===== config.mk =====
export PLATFORM = ihp-sg13g2
export DESIGN_NAME = i2c_cmd_sequencer
export DESIGN_NICKNAME = d
export VERILOG_FILES = /design/src/rtl/i2c_cmd_sequencer.sv
export SDC_FILE = /design/constraint.sdc
export NUM_CORES = 1
export LEC_CHECK = 0
export BUFFER_PORTS_ARGS = -buffer_cell sg13g2_buf_2
export CAP_MARGIN = 40
export CELL_PAD_IN_SITES_DETAIL_PLACEMENT = 2
export CELL_PAD_IN_SITES_GLOBAL_PLACEMENT = 2
export CORE_MARGIN = 20
export CORE_UTILIZATION = 45
export CTS_BUF_LIST = sg13g2_buf_4 sg13g2_buf_8
export CTS_CLUSTER_DIAMETER = 80
export DETAILED_ROUTE_END_ITERATION = 6
export GPL_TIMING_DRIVEN = 1
export PLACE_DENSITY_LB_ADDON = 0.1
export RECOVER_POWER = 25
export SLEW_MARGIN = 40
export SYNTH_ARGS = -nofsm -noshare
export SYNTH_HDL_FRONTEND = slang
export SYNTH_SLANG_ARGS = --single-unit

===== constraint.sdc =====
create_clock -name clk_i -period 2.9 [get_ports clk_i]
set_input_delay 0.435 -clock clk_i [delete_from_list [all_inputs] [get_ports clk_i]]
set_output_delay 0.435 -clock clk_i [all_outputs]
set_load 0.005 [all_outputs]

===== src/rtl/i2c_cmd_sequencer.sv =====
// Command sequencer in front of an I2C master controller.
// Host commands are buffered in a small FIFO; a four-state FSM issues them
// one at a time, waits for the controller to go busy and then idle again,
// and returns a one-cycle response carrying read data or a timeout flag.
module i2c_cmd_sequencer #(
   parameter int DEPTH        = 4,
   parameter int BUSY_TIMEOUT = 255
) (
   input  logic                     clk_i,
   input  logic                     rst_i,
   input  logic                     cmd_valid_i,
   output logic                     cmd_ready_o,
   input  logic [6:0]               cmd_address_i,
   input  logic                     cmd_rw_i,
   input  logic [7:0]               cmd_register_i,
   input  logic [7:0]               cmd_data_i,
   output logic [6:0]               address_o,
   output logic                     rw_o,
   output logic [7:0]               register_o,
   output logic [7:0]               data_o,
   output logic                     execute_o,
   input  logic                     busy_i,
   input  logic [7:0]               rdata_i,
   output logic                     rsp_valid_o,
   output logic [7:0]               rsp_data_o,
   output logic                     rsp_error_o,
   output logic [$clog2(DEPTH):0]   pending_o
);

   localparam int PTR_W = $clog2(DEPTH);
   localparam int CNT_W = PTR_W + 1;
   localparam int TMO_W = (BUSY_TIMEOUT < 1) ? 1 : $clog2(BUSY_TIMEOUT + 1);
   localparam logic [CNT_W-1:0] DEPTH_CNT   = CNT_W'(DEPTH);
   localparam logic [TMO_W-1:0] TIMEOUT_CNT = TMO_W'(BUSY_TIMEOUT);

   typedef enum logic [1:0] {
      IDLE,
      WAIT_BUSY,
      WAIT_DONE,
      RESPOND
   } state_t;

   typedef struct packed {
      logic [6:0] addr;
      logic       rw;
      logic [7:0] reg_addr;
      logic [7:0] data;
   } cmd_t;

   cmd_t             mem [DEPTH];
   cmd_t             cmd_in;
   cmd_t             head;
   logic [PTR_W-1:0] wr_ptr;
   logic [PTR_W-1:0] rd_ptr;
   logic [CNT_W-1:0] count;
   logic             queued;
   logic             push;
   logic             pop;
   logic             timeout;
   logic [TMO_W-1:0] tmo_cnt;
   state_t           state;
   state_t           next_state;

   assign cmd_in      = '{addr: cmd_address_i, rw: cmd_rw_i, reg_addr: cmd_register_i, data: cmd_data_i};
   assign head        = mem[rd_ptr];
   assign pending_o   = count;
   assign cmd_ready_o = (count < DEPTH_CNT);
   assign push        = cmd_valid_i && cmd_ready_o;
   assign timeout     = (tmo_cnt == TIMEOUT_CNT);

   // Queue storage: an entry is written only on an accepted push.
   // NOTE: the storage array is deliberately not reset; the pointers and count
   // alone define which entries are valid, so stale contents are never read.
   always_ff @(posedge clk_i) begin
      if (push) begin
         mem[wr_ptr] <= cmd_in;
      end
   end

   // Queue pointers, occupancy count and the registered non-empty flag.
   // The FSM launches from the registered flag, so a command pushed into an
   // empty queue waits one extra cycle before the pop.
   // NOTE: all sequential state uses non-blocking assignments so every
   // register samples pre-edge values regardless of statement order.
   always_ff @(posedge clk_i) begin
      if (rst_i) begin
         wr_ptr <= '0;
         rd_ptr <= '0;
         count  <= '0;
         queued <= 1'b0;
      end else begin
         if (push) begin
            wr_ptr <= wr_ptr + 1'b1;
         end
         if (pop) begin
            rd_ptr <= rd_ptr + 1'b1;
         end
         case ({push, pop})
            2'b10:   count <= count + 1'b1;
            2'b01:   count <= count - 1'b1;
            default: count <= count;
         endcase
         queued <= (count != '0);
      end
   end

   // FSM state register.
   always_ff @(posedge clk_i) begin
      if (rst_i) begin
         state <= IDLE;
      end else begin
         state <= next_state;
      end
   end

   // FSM next-state logic and pop strobe.
   // NOTE: every output of this block gets a default before the case so no
   // path leaves a signal unassigned and no latch is inferred.
   always_comb begin
      next_state = state;
      pop        = 1'b0;
      case (state)
         IDLE: begin
            if (queued) begin
               pop        = 1'b1;
               next_state = WAIT_BUSY;
            end
         end
         WAIT_BUSY: begin
            if (busy_i) begin
               next_state = WAIT_DONE;
            end else if (timeout) begin
               next_state = RESPOND;
            end
         end
         WAIT_DONE: begin
            if (!busy_i) begin
               next_state = RESPOND;
            end
         end
         RESPOND: begin
            next_state = IDLE;
         end
         default: begin
            next_state = IDLE;
         end
      endcase
   end

   // Controller-facing outputs, timeout counter and response registers.
   always_ff @(posedge clk_i) begin
      if (rst_i) begin
         address_o   <= '0;
         rw_o        <= 1'b0;
         register_o  <= '0;
         data_o      <= '0;
         execute_o   <= 1'b0;
         tmo_cnt     <= '0;
         rsp_valid_o <= 1'b0;
         rsp_data_o  <= '0;
         rsp_error_o <= 1'b0;
      end else begin
         execute_o   <= (next_state == WAIT_BUSY);
         rsp_valid_o <= (next_state == RESPOND);

         if (pop) begin
            address_o  <= head.addr;
            rw_o       <= head.rw;
            register_o <= head.reg_addr;
            data_o     <= head.data;
            tmo_cnt    <= '0;
         end else if (state == WAIT_BUSY) begin
            tmo_cnt <= tmo_cnt + 1'b1;
         end

         if ((state == WAIT_BUSY) && !busy_i && timeout) begin
            rsp_data_o  <= '0;
            rsp_error_o <= 1'b1;
         end else if ((state == WAIT_DONE) && !busy_i) begin
            rsp_data_o  <= rw_o ? rdata_i : 8'h00;
            rsp_error_o <= 1'b0;
         end
      end
   end

endmodule


Yosys cells after proc, flatten, opt, wreduce, memory -nomap -nowiden
Memories as Yosys holds them, arrays and structs flattened. A register that Yosys moved wholly into a read port is not among the register bits.
Index checks and enable logic that the tools add are counted.
- $add $sub $neg: 5
- $lt $le $gt $ge: 1
- eq/ne operators: 8
- mux-type cells: 13
- reduce and logical (&&, ||, !) cells: 11
- operator list (kind ; number):
    $add 8x1->8 const B ; 1
    $eq 2x2->1 const B ; 4
    $eq 8x8->1 const B ; 1
    $mux 2 ; 4
    $mux 8 ; 1
    $pmux 2 s4 ; 1
    $eq 2x1->1 const B ; 3
    $mux 1 ; 6
    $pmux 3 s2 ; 1
    $add 2x1->2 const B ; 2
    $logic_and 1x1->1 ; 4
    $reduce_bool 2->1 ; 2
    $reduce_or 2->1 ; 2
    $add 3x1->3 const B ; 1
    $lt 3x3->1 const B ; 1
    $reduce_bool 3->1 ; 1
    $sub 3x1->3 const B ; 1
    $logic_not 2->1 ; 1
    $logic_not 1->1 ; 1
- flip-flop bits (word level): 29
- RAM bits: 96
- word-level logic and storage cells: 49
- memories: 1
- memories (memory ; words ; bits a word ; read ports ; clocked after memory_dff ; write ports ; line ; source):
    mem ; 4 ; 24 ; 1 ; 1 ; 1 ; 50 ; cmd_t mem [DEPTH];

Longest topological paths before layout
Gate-level depths: netlist of the first run.
- depth after elaboration: 5
- depth in mapped cells: 6

Worst setup path before layout of the first run
Ideal clock, no wire load.
- path kind: input-to-reg
- start: input cmd_valid_i
- end: memory mem[3][10] (netlist name)
- data arrival time: 1.105 ns
- required time: 2.778 ns
- setup slack: 1.673 ns
- cell stages on the path: 5
- path buffers: 1
- cell sequence: nor2b_2 > nand2_2 > nor2_2 > buf_8 > mux2_1
- longest elaborated chain between the ends: 3
- ends and longest elaborated chain (item ; line ; source):
    from (decl) ; 11 ; input logic cmd_valid_i,
    $logic_and 1x1->1 ; 68 ; assign push = cmd_valid_i && cmd_ready_o;
    $mux 1 ; 75 ; if (push) begin
    $mux 1 (implied by the code) ; 76 ; mem[wr_ptr] <= cmd_in;
    to (decl) ; 50 ;
No other way between the ends.

Final worst setup path of the first run
- start: register count[2], in the netlist pending_o[2]
- end: memory mem[2][16] (netlist name)
- longest elaborated chain between the ends: 4
- ends and longest elaborated chain (item ; line ; source):
    from (decl) ; 55 ; logic [CNT_W-1:0] count;
    from (signal assigned) ; 99 ; 2'b10: count <= count + 1'b1;
    from (signal assigned) ; 100 ; 2'b01: count <= count - 1'b1;
    from (signal assigned) ; 101 ; default: count <= count;
    $lt 3x3->1 ; 67 ; assign cmd_ready_o = (count < DEPTH_CNT);
    $logic_and 1x1->1 ; 68 ;
    $mux 1 ; 75 ;
    $mux 1 (implied by the code) ; 76 ;
No other way between the ends.

==> reports/qor.yml, run 1 <==
status: "finished with violations"
violations: "fanout limit"
path_max_fanout: 8
clk_path_buf_depth: 3
drv_fanout: 1
gr-total-overflow: 0
avgRoutedWirePerCell_um: 30.4
syn-mean-instance-area_um2: 25.9
arrival_ps: 1820
slew_violations: 0
grt_pass1_wl_um: 35400
busiest_layer: "Metal2"
period_needed_ps: 1640
drt_iter0_drc: 78
die_h_um: 204
rsz0062_at_grt: "no"
place.gp.congestion: 0.512
antenna_cells: 0
pin_count: 75
grt_max_degree: 17
critical_path_class: "reg2reg"
skew_ps: 9.28
fin_tns_setup_ps: 0
crit_required_ps: 3080
clkLatencyLatePin_ps: 310
cts_setup_buffers: 0
max_slew_margin_pct: 72.9
synth-compound-area-share_pct: 4.18
grt_util_metal4_pct: 0
wirelength_um: 22700
postRouteAntennaNets: 0
grt_pass1_vias: 4801
clock-root-buffer: "buf_8"
clkPwrFrac_pct: 25.3
pwr-share-comb_pct: 18.7
num_rows: 42
drc_errors: 0
dp_hpwl_um: 16700
max-vdd-ir-drop_v: 0.00695
cp_slowest_cell: "buf_1"
seqPwrFrac_pct: 56.0
viasPerCell: 5.51
use_metal2_pct: 19.3
p_leak_nw: 776
start_util_pct: 46.4
clk_pin_slew_worst_paths_ps: 30
p_switching_mw: 1.49
synthSimpleGateAreaFrac_pct: 7.27
nWellTaps: 0
drv_cap: 0
hold_buffers: 0
cp_cell_sequence: "nand2b_1 -> nor3_1 -> buf_1 -> buf_1 -> mux2_1"
coreArea_mm2: 0.0259
place_area_mm2: 0.0136
swShare_pct: 19.8
final_area_mm2: 0.0147
synthMuxAreaShare_pct: 22.3
final_net_count: 773
power.density_mw_per_mm2: 512
end_kind: "flop"
cts_buffers: 49
slowest_delay_ps: 330
area_delta_synth_final_pct: 22.3
cts_tree: "built"
grt_use_total_pct: 7.54
drt_pass1_iterations: 4
finalCritPeriodShare_pct: 56.6
cpMostUsedCell: "buf_1"
max_freq_mhz: 610
metal3_usage_pct: 11.7
critPathBufInv: 2
hp-class: "reg2reg"
setup_violations: 0
via_count: 4114
synthXorXnorAreaFrac_pct: 1.69
ys.warnings.count: 1
final_layout_size_suffix_gt1_share_pct: 14.2
die-area_mm2: 0.0414
synth-seq-cells: 149
p_int_mw: 6.04
die_w_um: 204
cp_top_family: "buffers and inverters"
antenna_found_initial: 0
worst_pin_slew_ps: 681
synth_comb_area_leader: "multiplexers"
io_buffers: 74
yosysSeqAreaShare_pct: 60.7
hold_viol: 0
synth.distinct_cells: 31
synth_cells: 464
cts_resized: 0
cts_sinks: 149
cts_max_level: 5
synth_area_mm2: 0.0120
critPathLaunchType: "flop"
==> power by group through the flow <==
stage	combinational, mW	clock (mW)	sequential, mW
after floorplan	1.17	0	4.12
after global placement	1.40	0	4.23
after detailed placement	1.44	0	4.26
after CTS	1.46	1.93	4.24
after global routing	1.54	2.03	4.29
final	1.41	1.91	4.22
==> flip-flops by register name, indices dropped and copies added, names as in the netlist, 2 cells and up <==
register and cells:
wr_ptr 2, address_o 7, tmo_cnt 8, data_o 8, pending_o 3, mem 96
register_o 8, state 2, rd_ptr 2, rsp_data_o 8
==> stage by stage <==
stage | std cells | hold WS (ps) | worst slack [ps] | power (mW) | utilization (%)
2_1_floorplan | 612 | 278 | 1670 | 5.28 | -
3_3_place_gp | 686 | 285 | 1030 | 5.62 | 52.4
3_5_place_dp | 686 | 291 | 991 | 5.70 | 52.4
4_1_cts | 746 | 297 | 1210 | 7.63 | 57.1
5_1_grt | 746 | 309 | 1110 | 7.87 | 56.8
6_report | 746 | 295 | 1260 | 7.54 | 56.8
==> final timing paths <==
check,to,slack (ps),from,cells after the start
max,mem[2][16],1260,pending_o[2],5
min,rsp_data_o[5],300,rsp_data_o[5],2
max reg2reg,mem[2][16],1260,pending_o[2],5
min reg2reg,rsp_data_o[5],300,rsp_data_o[5],2
==> Yosys cell counts (all sizes together) <==
master / n / area, um2
dfrbpq: 149 / 7300
mux2: 97 / 1770
buf: 29 / 423
and2: 26 / 236
a21o: 24 / 305
mux4: 24 / 914
nor2: 22 / 174
a21oi: 16 / 151
nand2: 15 / 116
nand3: 11 / 99.8
xnor2: 10 / 145
inv: 6 / 32.7
nand2b: 6 / 54.4
nor2b: 6 / 58.1
nor3: 5 / 45.4
o21ai: 4 / 36.3
xor2: 4 / 58.1
nand4: 3 / 32.7
nor4: 2 / 21.8
a22oi: 1 / 10.8
and3: 1 / 12.7
or2: 1 / 9.07
or4: 1 / 14.5
tiehi: 1 / 7.26
==> layout make-up <==
| cell class | count | area [um2] |
|---|---|---|
| Clock inverter | 11 | 59.9 |
| Tie cell | 149 | 1080 |
| Timing Repair Buffer | 103 | 826 |
| Multi-Input combinational cell | 279 | 4260 |
| Clock buffer | 49 | 1160 |
| Sequential cell | 149 | 7300 |
| Inverter | 6 | 32.7 |
| Fill cell | 1462 | 11200 |
==> cells by family (layout without fill, tap and decap cells) <==
logic type      after synthesis  count (layout)
flops                       149             149
mux                         121             121
simple gates                 99              99
compound gates               45              45
buf+inv                      35             169
xor+xnor                     14              14
other cells                   1             149
==> layout by cell type (no fill, tap or decap), types with 2 or more instances in the layout <==
cell type / instances
a21o_1: 24
a21oi_1: 15
and2_1: 26
buf_1: 60
buf_2: 43
buf_8: 49
dfrbpq_1: 149
inv_1: 17
mux2_1: 89
mux2_2: 8
mux4_1: 24
nand2_1: 14
nand2b_1: 6
nand3_1: 11
nand4_1: 3
nor2_1: 19
nor2_2: 3
nor2b_1: 5
nor3_1: 5
nor4_1: 2
o21ai_1: 4
tiehi: 149
xnor2_1: 10
xor2_1: 4
==> metal layers <==
layer / vias up / routed length, um
Metal4: 0 / 99
Metal1: 2198 / -
Metal3: 14 / 9750
Metal5: - / 0
Metal2: 1902 / 12800
==> tightest hold or removal path: stages (launching register included) <==
cell and delay [ps]:
dfrbpq_1 170, nand2_1 30, a21oi_1 50
Power figures use the tool's default switching activity.
==> run 2: changes to the inputs <==
- CORE_UTILIZATION: 45 -> 40
- clock period: 2.9 -> 1.5 ns (I/O delays scaled with it)
==> reports/qor.yml, run 2 (synthesis gave the netlist of run 1 again) <==
status: "finished with violations"
violations: "fanout limit"
viasPerCell: 5.47  # -0.85%
cts_buffers: 49  # unchanged
wl_metal3_um: 9560  # -2.0%
final_area_mm2: 0.0148  # +0.75%
num_rows: 45  # +7.1%
cts_setup_buffers: 0  # unchanged
pwr-share-comb_pct: 18.8  # about the same
fillers: 1734  # +19%
io_buffers: 74  # unchanged
clock-root-buffer: "buf_8"
cts_max_level: 5  # unchanged
period_needed_ps: 1330  # -306 ps
max-vdd-ir-drop_v: 0.0129  # +86%
cts_resized: 0  # unchanged
largest_reg_flops: 96  # unchanged
hold_viol: 0  # unchanged
metal2_length_um: 12100  # -5.7%
final_layout_size_suffix_gt1_share_pct: 15.6  # +1.4 points
swShare_pct: 19.5  # -0.33 points
dpl_worst_slack_ps: 150  # -841 ps
rsz0062_at_grt: "no"
drv_fanout: 1  # unchanged
p_switching_mw: 2.83  # +90%
skew_ps: 4.06  # -5.22 ps
critPathLaunchType: "flop"
start_util_pct: 40.9  # -5.5 points
critPathBufInv: 1  # -1
clk_path_buf_depth: 3  # unchanged
arrival_ps: 1520  # -300 ps
timing.hold.ws_ps: 108  # -187 ps
drv_cap: 0  # unchanged
wirelength_um: 21800  # -4.1%
seqPwrFrac_pct: 56.0  # about the same
min_path_cells: 2  # unchanged
cp_slowest_cell: "nor2_2"
placedCellCount: 690  # +0.58%
max_freq_mhz: 749  # +23%
critical_path_class: "reg2reg"
antenna_found_initial: 0  # unchanged
setup_violations: 0  # unchanged
worst_pin_slew_ps: 407  # -273 ps
r2r_end: "mem[1][23]"
cp_top_family: "simple AND/OR/NAND/NOR gates"
fin_ws_ps: 166  # -1090 ps
cp-startpoint: "pending_o[2]"
largest_register: "mem"
postRouteAntennaNets: 0  # unchanged
timing.rr.start: "pending_o[2]"
crit_cells: 5  # unchanged
highest_layer: "Metal4"
finalCritPeriodShare_pct: 89.0  # +32 points
mostFrequentLayoutCells: "dfrbpq_1, tiehi, mux2_1"
postLayoutCoreUtil_pct: 50.4  # -6.4 points
drt_iter0_drc: 126  # +62%
pin_count: 75  # unchanged
grt_pass1_wl_um: 34100  # -3.7%
via_count: 4101  # -0.32%
r2r_setup_slack_ps: 170  # -1090 ps
final_net_count: 777  # +0.52%
place_area_mm2: 0.0137  # +0.86%
critPathCapture: "mem[1][23]"
place.gp.congestion: 0.494  # -3.6%
ff2ff_path_depth: 5  # unchanged
gr-total-overflow: 0  # unchanged
drt_pass1_iterations: 4  # unchanged
clkLatencyLatePin_ps: 310  # about the same
die-area_mm2: 0.0456  # +10%
fin_tns_setup_ps: 0  # unchanged
grt_pass1_vias: 4731  # -1.5%
p_leak_nw: 987  # +27%
total_power_mw: 14.5  # +93%
cp_cell_sequence: "nor2b_1 -> nand2_2 -> nor2_2 -> buf_8 -> mux2_2"
path_max_fanout: 8  # unchanged
coreArea_mm2: 0.0294  # +13%
nWellTaps: 0  # unchanged
clkPwrFrac_pct: 25.2  # about the same
die_w_um: 213  # +4.9%
area_delta_synth_final_pct: 23.2
crit_required_ps: 1690  # -1390 ps
hp-class: "in2reg"
max_slew_margin_pct: 83.8  # +11 points
wl_metal4_um: 94  # -5.1%
end_kind: "flop"
slowest_delay_ps: 290  # -40 ps
grt_use_total_pct: 6.62  # -0.91 points
p_int_mw: 11.7  # +94%
grt_max_degree: 17  # unchanged
cts_tree: "built"
power.density_mw_per_mm2: 981  # +92%
clk_pin_slew_worst_paths_ps: 20  # about the same
drc_errors: 0  # unchanged
slew_violations: 0  # unchanged
dp_hpwl_um: 16400  # -2.0%
antenna_cells: 0  # unchanged
die_h_um: 213  # +4.9%
hold_buffers: 0  # unchanged
cts_sinks: 149  # unchanged
final_cells: 750  # +0.54%
avgRoutedWirePerCell_um: 29.0  # -4.6%
## run 2: changes by cell type in the layout (fill, tap and decap cells not counted)
cell	change
buf_1	-6
buf_2	+4
nor2_1	-1
nand2_1	-1
nor2_2	+1
nand2_2	+1
nor2b_2	-1
buf_8	+3
nor2b_1	+1
buf_4	+3
## run 2: worst min path at each step
stage                        from             to
global route           rdata_i[2]  rsp_data_o[2]
global placement    rsp_data_o[4]  rsp_data_o[4]
detailed placement  rsp_data_o[2]  rsp_data_o[2]
CTS                    rdata_i[1]  rsp_data_o[1]
floorplan           rsp_data_o[0]  rsp_data_o[0]
finish                      rst_i      rd_ptr[1]
## run 2: final cells by class
type / count / area, um2 / share of cell area, %
flip-flops and latches: 149 / 7300 / 49.2
multi-input cells: 279 / 4270 / 28.8
clock buffers: 49 / 1160 / 7.79
tie cells: 149 / 1080 / 7.29
repair buffers: 107 / 933 / 6.29
clock inverters: 11 / 59.9 / 0.404
inverters: 6 / 32.7 / 0.220
## run 2: layer usage
| metal | GRT usage, % | up-vias |
|---|---|---|
| Metal3 | 10.3 | 21 |
| Metal2 | 16.9 | 1874 |
| Metal1 | - | 2206 |
| Metal5 | 0 | - |
| Metal4 | 0 | 0 |
## run 2: power by group through the flow
stage | combinational, mW | clock, mW | sequential, mW
CTS | 2.83 | 3.73 | 8.18
finish | 2.73 | 3.66 | 8.15
global placement | 2.74 | 0 | 8.16
detailed placement | 2.80 | 0 | 8.22
global route | 2.98 | 3.92 | 8.29
floorplan | 2.26 | 0 | 7.96
==> run 3: changes to the inputs <==
- PLACE_DENSITY_LB_ADDON: 0.1 -> 0.25
==> reports/qor.yml, run 3 (synthesis gave the netlist of run 1 again) <==
status: "finished with violations"
violations: "fanout limit"
drv_cap: 0  # unchanged
rsz0062_at_grt: "no"
largest_reg_flops: 96  # unchanged
die-area_mm2: 0.0456  # unchanged
hp-class: "in2reg"
die_w_um: 213  # unchanged
final_layout_size_suffix_gt1_share_pct: 15.4  # -0.15 points
slew_violations: 0  # unchanged
cts_max_level: 5  # unchanged
critical_path_class: "reg2reg"
hold_viol: 0  # unchanged
period_needed_ps: 1300  # -34.1 ps
cp_slowest_cell: "dfrbpq_1"
cp_cell_sequence: "nor2b_1 -> nand2_2 -> nor2_2 -> buf_2 -> mux2_1"
pwr-share-comb_pct: 18.8  # about the same
skew_ps: 9.40  # +5.34 ps
critPathLaunchType: "flop"
antenna_found_initial: 0  # unchanged
ff2ff_path_depth: 5  # unchanged
max_slew_margin_pct: 86.1  # +2.3 points
multi_input_area_mm2: 0.00426  # about the same
drt_pass1_iterations: 4  # unchanged
num_rows: 45  # unchanged
drc_errors: 0  # unchanged
crit_required_ps: 1690  # about the same
clk_path_buf_depth: 3  # unchanged
finalCritPeriodShare_pct: 86.7  # -2.3 points
gr-total-overflow: 0  # unchanged
cts_buffers: 49  # unchanged
p_switching_mw: 2.89  # +2.1%
via_count: 4079  # -0.54%
clk_pin_slew_worst_paths_ps: 30  # about the same
wirelength_um: 22300  # +2.4%
fin_tns_setup_ps: 0  # unchanged
seq_area_mm2: 0.00730  # unchanged
r2r_end: "mem[3][3]"
viasPerCell: 5.43  # -0.67%
worst_pin_slew_ps: 349  # -58.0 ps
postLayoutCoreUtil_pct: 50.5  # +0.074 points
start_util_pct: 40.9  # unchanged
cts_sinks: 149  # unchanged
hold_buffers: 0  # unchanged
final_net_count: 778  # +0.13%
place.gp.congestion: 0.501  # +1.4%
cts_tree: "built"
critPathCapture: "mem[3][3]"
mostFrequentLayoutCells: "dfrbpq_1, tiehi, mux2_1"
p_leak_nw: 986  # -0.12%
antenna_cells: 0  # unchanged
die_h_um: 213  # unchanged
max_freq_mhz: 769  # +2.6%
cts_setup_buffers: 0  # unchanged
setup_violations: 0  # unchanged
coreArea_mm2: 0.0294  # unchanged
fin_ws_ps: 200  # +34.1 ps
postRouteAntennaNets: 0  # unchanged
swShare_pct: 19.8  # +0.29 points
drv_fanout: 1  # unchanged
largest_register: "mem"
grt_pass1_wl_um: 35200  # +3.1%
seqPwrFrac_pct: 56.1  # about the same
dpl_worst_slack_ps: 210  # +59.4 ps
avgRoutedWirePerCell_um: 29.7  # +2.3%
cp-startpoint: "pending_o[2]"
clkPwrFrac_pct: 25.1  # about the same
max-vdd-ir-drop_v: 0.0127  # -1.8%
area_delta_synth_final_pct: 23.4
grt_max_degree: 17  # unchanged
cts_resized: 0  # unchanged
timing.rr.start: "pending_o[2]"
io_buffers: 74  # unchanged
clkLatencyLatePin_ps: 310  # about the same
pin_count: 75  # unchanged
drt_iter0_drc: 102  # -19%
fillers: 1735  # +0.058%
r2r_setup_slack_ps: 200  # +30 ps
grt_pass1_vias: 4806  # +1.6%
nWellTaps: 0  # unchanged
slowest_delay_ps: 230  # -60 ps
grt_use_total_pct: 6.86  # +0.23 points
clock-root-buffer: "buf_8"
dp_hpwl_um: 16900  # +3.2%
p_int_mw: 11.7  # +0.24%
power.density_mw_per_mm2: 985  # +0.46%
end_kind: "flop"
path_max_fanout: 8  # unchanged
arrival_ps: 1490  # -30 ps
==> run 3: cell types whose count changed in the layout (fill, tap and decap cells not counted) <==
cell	delta
buf_4	-2
buf_1	+1
nand2_2	-1
nand2_1	+1
buf_8	+2
==> run 3: power groups by stage <==
| stage | Combinational (mW) | Sequential (mW) | Clock [mW] |
|---|---|---|---|
| after global routing | 3.02 | 8.34 | 3.93 |
| after CTS | 2.86 | 8.23 | 3.73 |
| after detailed placement | 2.82 | 8.26 | 0 |
| after floorplan | 2.26 | 7.96 | 0 |
| after global placement | 2.75 | 8.20 | 0 |
| final | 2.75 | 8.20 | 3.68 |
==> run 3: per-stage QoR <==
stage / cell area, um2 / power (mW) / instances / hold slack, ps
finish: 14800 / 14.6 / 751 / 112
global route: 14800 / 15.3 / 751 / 86.6
CTS: 14900 / 14.8 / 751 / 94.2
detailed placement: 13700 / 11.1 / 691 / 288
global placement: 13700 / 10.9 / 691 / 282
floorplan: 13100 / 10.2 / 612 / 278
==> run 3: cell type report <==
| class | count | share of cell area [%] |
|---|---|---|
| flip-flops and latches | 149 | 49.2 |
| inverters | 6 | 0.220 |
| clock buffers | 49 | 7.78 |
| tie cells | 149 | 7.28 |
| clock inverters | 11 | 0.403 |
| multi-input cells | 279 | 28.7 |
| repair buffers | 108 | 6.45 |
==> run 3: worst min-delay path by stage <==
stage	start	to	slack [ps]	cells after the start
floorplan	rsp_data_o[0]	rsp_data_o[0]	280	2
global placement	rsp_data_o[6]	rsp_data_o[6]	280	2
detailed placement	rsp_data_o[5]	rsp_data_o[5]	290	2
CTS	rdata_i[3]	rsp_data_o[3]	90	3
global route	cmd_register_i[1]	mem[1][9]	90	2
finish	rdata_i[7]	rsp_data_o[7]	110	3
==> run 3: per-layer routing <==
metal   GRT usage [%]  wire (um)
Metal5              0          0
Metal3           10.7       9720
Metal4              0         77
Metal2           17.5      12500
==> run 3: worst max-delay path, delay by kind of cell (launching register included) <==
family	cells	cell delay (ps)
multiplexers	1	190
buffers and inverters	1	210
AND/OR/NAND/NOR	3	540
flip-flops	1	230
